**src/rtl/pipeline_mem_arbiter.sv**
```systemverilog
// Arbitrates the single memory port between IF fetches and MEM loads/stores.
// Optional ARB_RR_EN macro enables round-robin fairness instead of data-first priority.
module pipeline_mem_arbiter #(
  parameter int CNT_W = 16
) (
  input  logic             clk,
  input  logic             rst,
  input  logic             inst_read,
  input  logic [31:0]      inst_addr,
  output logic [31:0]      inst_rdata,
  output logic             inst_resp,
  input  logic             data_read,
  input  logic             data_write,
  input  logic [31:0]      data_addr,
  input  logic [31:0]      data_wdata,
  input  logic [3:0]       data_mbe,
  output logic [31:0]      data_rdata,
  output logic             data_resp,
  output logic             mem_read,
  output logic             mem_write,
  output logic [31:0]      mem_addr,
  output logic [31:0]      mem_wdata,
  output logic [3:0]       mem_mbe,
  input  logic [31:0]      mem_rdata,
  input  logic             mem_resp,
  output logic [CNT_W-1:0] inst_wait_cnt,
  output logic [CNT_W-1:0] data_wait_cnt,
  output logic [1:0]       dbg_state
);

  // Handshake: a requester holds read/write until its one-cycle resp; mem_* stay stable until mem_resp.
  typedef enum logic [1:0] {IDLE = 2'd0, SERVE_I = 2'd1, SERVE_D = 2'd2} state_t;

  state_t             state_q, state_d;
  logic               mem_read_q, mem_read_d;
  logic               mem_write_q, mem_write_d;
  logic [31:0]        mem_addr_q, mem_addr_d;
  logic [31:0]        mem_wdata_q, mem_wdata_d;
  logic [3:0]         mem_mbe_q, mem_mbe_d;
  logic [31:0]        inst_rdata_q, inst_rdata_d;
  logic [31:0]        data_rdata_q, data_rdata_d;
  logic [CNT_W-1:0]   inst_wait_q, inst_wait_d;
  logic [CNT_W-1:0]   data_wait_q, data_wait_d;
  logic               data_pend, grant_i, grant_d;
  logic               unused_addr_lsbs;

  assign unused_addr_lsbs = ^{inst_addr[1:0], data_addr[1:0]};
  assign data_pend        = data_read | data_write;

`ifdef ARB_RR_EN
  // last_grant: 0 = instruction side, 1 = data side
  logic last_grant_q, last_grant_d;

  always_comb begin
    grant_i = 1'b0;
    grant_d = 1'b0;
    if (state_q == IDLE) begin
      if (data_pend && inst_read) begin
        grant_d = ~last_grant_q;
        grant_i = last_grant_q;
      end else begin
        grant_d = data_pend;
        grant_i = inst_read;
      end
    end
    last_grant_d = last_grant_q;
    if (grant_d) last_grant_d = 1'b1;
    else if (grant_i) last_grant_d = 1'b0;
  end
`else
  always_comb begin
    grant_d = (state_q == IDLE) && data_pend;
    grant_i = (state_q == IDLE) && inst_read && !data_pend;
  end
`endif

  assign inst_resp = (state_q == SERVE_I) && mem_resp && !rst;
  assign data_resp = (state_q == SERVE_D) && mem_resp && !rst;

  always_comb begin
    state_d      = state_q;
    mem_read_d   = mem_read_q;
    mem_write_d  = mem_write_q;
    mem_addr_d   = mem_addr_q;
    mem_wdata_d  = mem_wdata_q;
    mem_mbe_d    = mem_mbe_q;
    inst_rdata_d = inst_resp ? mem_rdata : inst_rdata_q;
    data_rdata_d = data_resp ? mem_rdata : data_rdata_q;
    if (grant_d) begin
      state_d     = SERVE_D;
      mem_write_d = data_write;
      mem_read_d  = data_read & ~data_write;
      mem_addr_d  = {data_addr[31:2], 2'b00};
      mem_wdata_d = data_wdata;
      mem_mbe_d   = data_mbe;
    end else if (grant_i) begin
      state_d     = SERVE_I;
      mem_read_d  = 1'b1;
      mem_write_d = 1'b0;
      mem_addr_d  = {inst_addr[31:2], 2'b00};
      mem_wdata_d = 32'h0;
      mem_mbe_d   = 4'hF;
    end else if (state_q != IDLE && mem_resp) begin
      state_d     = IDLE;
      mem_read_d  = 1'b0;
      mem_write_d = 1'b0;
    end

    // A request granted in the same IDLE cycle it is seen has not waited.
    inst_wait_d = inst_wait_q;
    if (inst_read && state_q != SERVE_I && !grant_i && inst_wait_q != {CNT_W{1'b1}})
      inst_wait_d = inst_wait_q + CNT_W'(1);
    data_wait_d = data_wait_q;
    if (data_pend && state_q != SERVE_D && !grant_d && data_wait_q != {CNT_W{1'b1}})
      data_wait_d = data_wait_q + CNT_W'(1);
  end

  always_ff @(posedge clk) begin
    if (rst) begin
      state_q      <= IDLE;
      mem_read_q   <= 1'b0;
      mem_write_q  <= 1'b0;
      mem_addr_q   <= 32'h0;
      mem_wdata_q  <= 32'h0;
      mem_mbe_q    <= 4'h0;
      inst_rdata_q <= 32'h0;
      data_rdata_q <= 32'h0;
      inst_wait_q  <= '0;
      data_wait_q  <= '0;
`ifdef ARB_RR_EN
      last_grant_q <= 1'b0;
`endif
    end else begin
      state_q      <= state_d;
      mem_read_q   <= mem_read_d;
      mem_write_q  <= mem_write_d;
      mem_addr_q   <= mem_addr_d;
      mem_wdata_q  <= mem_wdata_d;
      mem_mbe_q    <= mem_mbe_d;
      inst_rdata_q <= inst_rdata_d;
      data_rdata_q <= data_rdata_d;
      inst_wait_q  <= inst_wait_d;
      data_wait_q  <= data_wait_d;
`ifdef ARB_RR_EN
      last_grant_q <= last_grant_d;
`endif
    end
  end

  assign mem_read      = mem_read_q;
  assign mem_write     = mem_write_q;
  assign mem_addr      = mem_addr_q;
  assign mem_wdata     = mem_wdata_q;
  assign mem_mbe       = mem_mbe_q;
  assign inst_rdata    = inst_rdata_d;
  assign data_rdata    = data_rdata_d;
  assign inst_wait_cnt = inst_wait_q;
  assign data_wait_cnt = data_wait_q;
  assign dbg_state     = state_q;

endmodule

```
**config.mk**
```make
export PLATFORM = ihp-sg13g2
export DESIGN_NAME = pipeline_mem_arbiter
export DESIGN_NICKNAME = d
export VERILOG_FILES = /design/src/rtl/pipeline_mem_arbiter.sv
export SDC_FILE = /design/constraint.sdc
export NUM_CORES = 1
export LEC_CHECK = 0
export BUFFER_PORTS_ARGS = -buffer_cell sg13g2_buf_2
export CAP_MARGIN = 30
export CORE_UTILIZATION = 30
export CTS_CLUSTER_SIZE = 8
export DETAILED_ROUTE_END_ITERATION = 10
export HOLD_SLACK_MARGIN = 0.15
export MAX_ROUTING_LAYER = Metal4
export PLACE_DENSITY_LB_ADDON = 0.1
export SYNTH_ARGS = -nofsm -noshare
export SYNTH_HDL_FRONTEND = slang
export SYNTH_SLANG_ARGS = --single-unit
```
**constraint.sdc**
```tcl
create_clock -name clk -period 1.1 [get_ports clk]
set_input_delay 0.22 -clock clk [delete_from_list [all_inputs] [get_ports clk]]
set_output_delay 0.22 -clock clk [all_outputs]
set_load 0.01 [all_outputs]
```
==> metrics, run 1 <==
Clock Path Buffers=3; grt total ovfl=0; # fillers=2704; drt wl/cell=25.1 um; f_max=0.654 GHz; slowest stage delay, CP=0.19 ns; 1st-iter DRT viols=289; clock latency on the worst-skew pair=0.37 ns; Ys Warns=1; P_leak=1620 nW; initial antenna violation count=0; Metal3 wire length=17000 um; clock power share=0.376; area grow syn2layout=67.0%; share of power burned in registers=0.506; CP Max Fanout=8; detailed placer's ending HPWL=28900 um; Remaining DRCs=0; fin area=0.0236 mm^2; Final Max Tran Viols=0; uppermost layer routed=Metal4; initial core utilization=0.303; crit share post-route=1.39; global-route wire length before repair=56800 um; Seq cells post-synth=166; Die Area=0.0635 mm^2; CTS tree=done; CP startpoint kind=register; Sw Ratio=0.178; RSZ-0062 raised after global routing=true; share of cells above drive strength 1=0.332; Final Hold Fails=0; Synth cell types=34; core footprint=0.0466 mm^2; antenna viol nets, final=0; Peak VDD IR=13.8 mV; Mapped Cells=712; Worst Setup End Kind=primary output; crit path kind=register to primary output; vias per cell=4.78; via count=7247; gr usage total=0.107; power per cell area=722 mW/mm^2; Die Y=252 um; H-tree depth=5; worst relative slew slack=0.915; FP Rows=57; post-place instance area=0.0194 mm^2; Routed Wire Length=38100 um; Worst EP arrival=1.31 ns; Num CTS Buffers=49; placed cell count=1322; Sw Pwr=3.03 mW; Slowest-stage cell, CP=dfrbpq_2; min-delay worst type=input pin to register; setup ws final=-0.429 ns; Initial DRT Pass Iterations=4; max-fanout violation count=1; Pint=14.0 mW; net count reported at finish=1650; Comb pwr share=0.118; sequential area share after synthesis=0.575; # port buffers=301; syn avg cell area=19.9 um^2; Root Driver=buf_8; critical path's top delay family=buffers and inverters; TAP cells=0; Tmin final=1.53 ns; # diodes=0; Max Cap Viol=0; Worst-path clk slew=0.03 ns; Cell Area, Synth=0.0141 mm^2; Final Setup Violations=87; # clock sinks=166; Final Skew=0.00986 ns; WL Metal2=20800 um; worst-margin pin slew=0.214 ns; Worst EP required=0.88 ns; status=complete, but fails checks; I/O pin cnt=308; pin count of the biggest net entering global routing=17; worst path bufs/invs=4; Non-Filler Instances=1517; CP Cell Sequence=buf_1, nor4_2, buf_8, buf_16, mux2_1, buf_2; vias in the first global route=8078; failing checks=fanout limit, setup timing; die width=252 um; Routability Congestion=0.717; Metal4 WL post-DR=258 um
==> through the flow <==
step | worst slack [ns] | setup TNS, ns | power, mW | hold slack, ns | utilization
after detailed placement | -0.185 | -21.95 | 10.3 | 0.283 | 0.416
after global routing | -0.535 | -40.97 | 17.7 | 0.145 | 0.506
after CTS | -0.457 | -28.51 | 17.1 | 0.134 | 0.492
final | -0.429 | -26.25 | 17.1 | 0.155 | 0.506
after global placement | -0.178 | -21.02 | 10.3 | 0.279 | 0.416
after floorplan | 0.00114 | 0 | 9.47 | 0.290 | -
==> power by group through the flow <==
| stage | Clock [mW] | Combinational (mW) | Sequential, mW |
|---|---|---|---|
| after floorplan | 0 | 0.733 | 8.73 |
| final | 6.41 | 2.02 | 8.63 |
| after CTS | 6.56 | 1.88 | 8.62 |
| after detailed placement | 0 | 1.62 | 8.70 |
| after global routing | 6.85 | 2.19 | 8.64 |
| after global placement | 0 | 1.62 | 8.69 |
==> cells in the mapped netlist <==
library cell  number  area, um^2
dfrbpq_1         166        8130
nand2_1            7        50.8
buf_8             12         283
nor3_1            42         381
nor4_1             4        43.5
tielo              1        7.26
a21oi_1           19         172
o21ai_1           15         136
nor2b_1            7        63.5
buf_4             13         189
nand4_1            9        98.0
nand2b_2           1        14.5
buf_2              5        45.4
nor3_2             3        49.0
a221oi_1           5        72.6
nand2_2            1        10.9
inv_2              1        7.26
nand3_1            9        81.6
inv_1             13        70.8
buf_1             27         196
nand2b_1           2        18.1
a21oi_2            1        14.5
or3_1              2        25.4
nor2_2             1        10.9
nor2_1           118         856
a22oi_1           33         358
and2_1            75         680
or2_1              1        9.07
mux2_1            95        1720
tiehi              1        7.26
xor2_1             4        58.1
and3_1             4        50.8
and4_1             5        72.6
xnor2_1           10         145
==> worst paths after layout <==
check	start	end	slack, ns	cells after the start
worst max-delay path	dbg_state[0]$_SDFFE_PP0P_	data_rdata[22]	-0.43	6
worst min-delay path	mem_rdata[5]	data_rdata_q[5]$_SDFF_PP0_	0.16	3
worst max register to register	dbg_state[0]$_SDFFE_PP0P_	data_rdata_q[30]$_SDFF_PP0_	-0.05	8
worst min register to register	mem_mbe[3]$_SDFFE_PP0P_	mem_mbe[3]$_SDFFE_PP0P_	0.29	2
==> routing by layer <==
metal   GRT usage  vias up
Metal1          -     4011
Metal2      0.186     3176
Metal3      0.128       60
Metal4   0.000678        0
Metal5          -        -
==> area by class of cell <==
| class | count | area, um^2 | area share |
|---|---|---|---|
| Multi-Input combinational cell | 473 | 5410 | 0.229 |
| Clock inverter | 6 | 32.7 | 0.00138 |
| Clock buffer | 50 | 1510 | 0.0640 |
| Sequential cell | 166 | 8150 | 0.345 |
| Timing Repair Buffer | 640 | 7200 | 0.305 |
| Inverter | 14 | 85.3 | 0.00361 |
| Tie cell | 168 | 1220 | 0.0516 |
==> tightest hold or removal path, cell delays in order <==
cell and delay (ns):
buf_2 0.06, mux2_1 0.12, and2_1 0.08
==> logic make-up (layout without fill, tap and decap cells) <==
group,Yosys count,after routing,share of synthesized area
AO/OA/AOI/OAI,73,73,0.0533
XOR/XNOR,14,14,0.0144
buffers and inverters,71,710,0.0560
flip-flops,166,166,0.575
multiplexers,95,95,0.122
other,2,168,0.00103
AND/OR/NAND/NOR,291,291,0.178
==> what timing repair did <==
item,in CTS,in global routing
hold buffers,87,7
setup buffers,54,55
setup endpoints to repair,169,204
resized for setup,37,87
hold endpoints to repair,67,5
pin swaps,6,35
==> sequential cells by signal (all words and copies together), names as in the netlist <==
| register | count |
|---|---|
| data_rdata_q | 32 |
| inst_rdata_q | 32 |
| mem_wdata | 32 |
| mem_addr | 30 |
| data_wait_cnt | 16 |
| inst_wait_cnt | 16 |
| mem_mbe | 4 |
| dbg_state | 2 |
| mem_read | 1 |
| mem_write | 1 |
==> cell usage in the layout, fill, tap and decap left out, types with 5 or more instances in the layout <==
cell type        n
dfrbpq_2         8
nand3_1          9
dfrbpq_1       158
buf_16          32
tiehi          166
xnor2_1         10
mux2_1          94
nor2b_1          5
and4_1           5
buf_4            6
a221oi_1         5
buf_2          344
nand4_1          9
nor3_1          33
a21oi_1         17
nor2_2          26
buf_8           59
nor2_1          93
o21ai_1         15
and2_1          73
a22oi_1         33
dlygate4sd3_1   94
buf_1          155
inv_1           17
nor3_2          12
nand2_1          6
(Power assumes the default switching activity.)
==> run 2, diff against run 1 <==
Settings changed: BUFFER_PORTS_ARGS -buffer_cell sg13g2_buf_2 to unset, CORE_UTILIZATION 30 to 56, DONT_BUFFER_PORTS set to 1.
==> run 2 against run 1 <==
Net effect:
- the flow finishes with violations (hold timing, fanout limit, setup timing)
- worst setup slack improved by 0.074 ns
- wire length decreased by 2.6%
- global-route usage increased by 5.9 points
- cell count decreased by 27%
- utilization increased by 32 points
- via count decreased by 9.1%
- first-iteration DRC count increased by 26%
- critical path type unchanged
- largest cell class unchanged
- largest power group unchanged
==> metrics, run 2 (synthesis results as in run 1) <==
Die Area=0.0376 mm^2; Final Setup Violations=146; core footprint=0.0245 mm^2; initial core utilization=0.576; drt wl/cell=33.5 um; slowest stage delay, CP=0.20 ns; Worst EP required=0.88 ns; Fin Setup TNS=-25.75 ns; CP Cell Sequence=inv_2, nor4_2, buf_8, buf_16, buf_16, mux2_2; initial antenna violation count=0; fin area=0.0203 mm^2; most frequent CP cell=buf_16; Clock Path Buffers=3; area grow syn2layout=43.3%; share of cells above drive strength 1=0.247; I/O pin cnt=308; Metal3 global-route usage=0.175; setup ws final=-0.355 ns; Routability Congestion=0.815; gr usage total=0.166; # clock sinks=166; worst relative slew slack=0.922; Metal4 WL post-DR=1310 um; pin count of the biggest net entering global routing=99; Tmin final=1.45 ns; CP Max Fanout=8; P_leak=478 nW; Final Max Tran Viols=0; commonest non-fill, non-tap cell in the layout=tiehi; Peak VDD IR=27.5 mV; critical path's top delay family=buffers and inverters; global-route wire length before repair=50200 um; Final Skew=0.00702 ns; Util after Layout=0.825; power per cell area=825 mW/mm^2; overall power=16.7 mW; die width=194 um; Num CTS Buffers=49; grt total ovfl=0; vias per cell=5.95; Worst-path clk slew=0.02 ns; via count=6591; Worst Setup End Kind=primary output; WL Metal2=20700 um; antenna viol nets, final=0; f_max=0.687 GHz; worst path bufs/invs=4; worst-margin pin slew=0.195 ns; Remaining DRCs=0; 1st-iter DRT viols=365; final hold slack=-0.0782 ns; Root Driver=buf_8; Max Cap Viol=0; Metal4 GRT Util=0; GR peak layer=Metal2; Worst EP arrival=1.23 ns; commonest cells after routing, fill and taps aside=tiehi (166), dfrbpq_1 (157), buf_1 (92), nor2_1 (83), dlygate4sd3_1 (74); Crit path depth=6; Metal3 wire length=15100 um; net count reported at finish=1239; # port buffers=0; RSZ-0062 raised after global routing=true; Hold Crit Depth=1; crit path kind=register to primary output; status=complete, but fails checks; TAP cells=0; global-route Metal2 utilization=0.319; H-tree depth=5; detailed placer's ending HPWL=24500 um; FP Rows=41; Routed Wire Length=37100 um; Place WS=-0.114 ns; clock latency on the worst-skew pair=0.37 ns; max-fanout violation count=1; Initial DRT Pass Iterations=4; vias in the first global route=6348; CP startpoint kind=register; worst r2r path cells=9; Die Y=194 um; post-place instance area=0.0159 mm^2; Slowest-stage cell, CP=mux2_2; Final Hold Fails=94; failing checks=hold timing, fanout limit, setup timing; min-delay worst type=input pin to register; # diodes=0; crit share post-route=1.32; CTS tree=done
==> run 2: worst paths after layout <==
check / start / to / slack (ns)
worst max-delay path: dbg_state[1]$_SDFFE_PP0P_ / data_rdata[30] / -0.35
worst min-delay path: rst / mem_addr[12]$_SDFFE_PP0P_ / -0.08
worst min register to register: mem_mbe[2]$_SDFFE_PP0P_ / mem_mbe[2]$_SDFFE_PP0P_ / 0.34
worst max register to register: dbg_state[0]$_SDFFE_PP0P_ / inst_wait_cnt[14]$_SDFFE_PP0P_ / -0.18
==> run 2: routing by layer <==
layer	share of wire	vias up
Metal5	0	-
Metal4	0.035	0
Metal3	0.41	233
Metal2	0.56	3162
Metal1	-	3196
==> run 2: timing repair <==
item	CTS	global route
pin swaps	7	38
endpoints found under the setup margin	188	165
hold endpoints to repair	163	94
gates cloned	0	0
setup buffers	10	32
hold buffers	73	1
gates resized for setup	92	147
==> run 2: cell type report <==
type                       instances  area (um^2)
timing repair buffer             229         3540
inverter                          14         87.1
tie                              168         1220
clock inverter                     6         32.7
clock buffer                      52         1530
multi-input combinational        473         5700
fill                             784         4290
sequential                       166         8150
==> run 2: report_power, final <==
part           total (mW)  internal, mW  switching (mW)
logic                1.60         0.898           0.704
clock network        6.36          4.36            2.00
registers            8.75          8.54           0.210
total                16.7          13.8            2.91
==> run 2: stage by stage <==
| stage | hold WS (ns) | std cells |
|---|---|---|
| finish | -0.0782 | 1108 |
| global route | -0.0595 | 1108 |
| CTS | -0.0525 | 1080 |
| detailed placement | 0.332 | 939 |
| global placement | 0.321 | 939 |
| floorplan | 0.290 | 878 |
==> run 2: worst register-to-register path, delay by kind of cell (launching register included) <==
kind | cells | stage delay (ns)
flip-flops | 1 | 0.19
AO/OA/AOI/OAI | 2 | 0.25
AND/OR/NAND/NOR | 2 | 0.22
buffers and inverters | 5 | 0.47
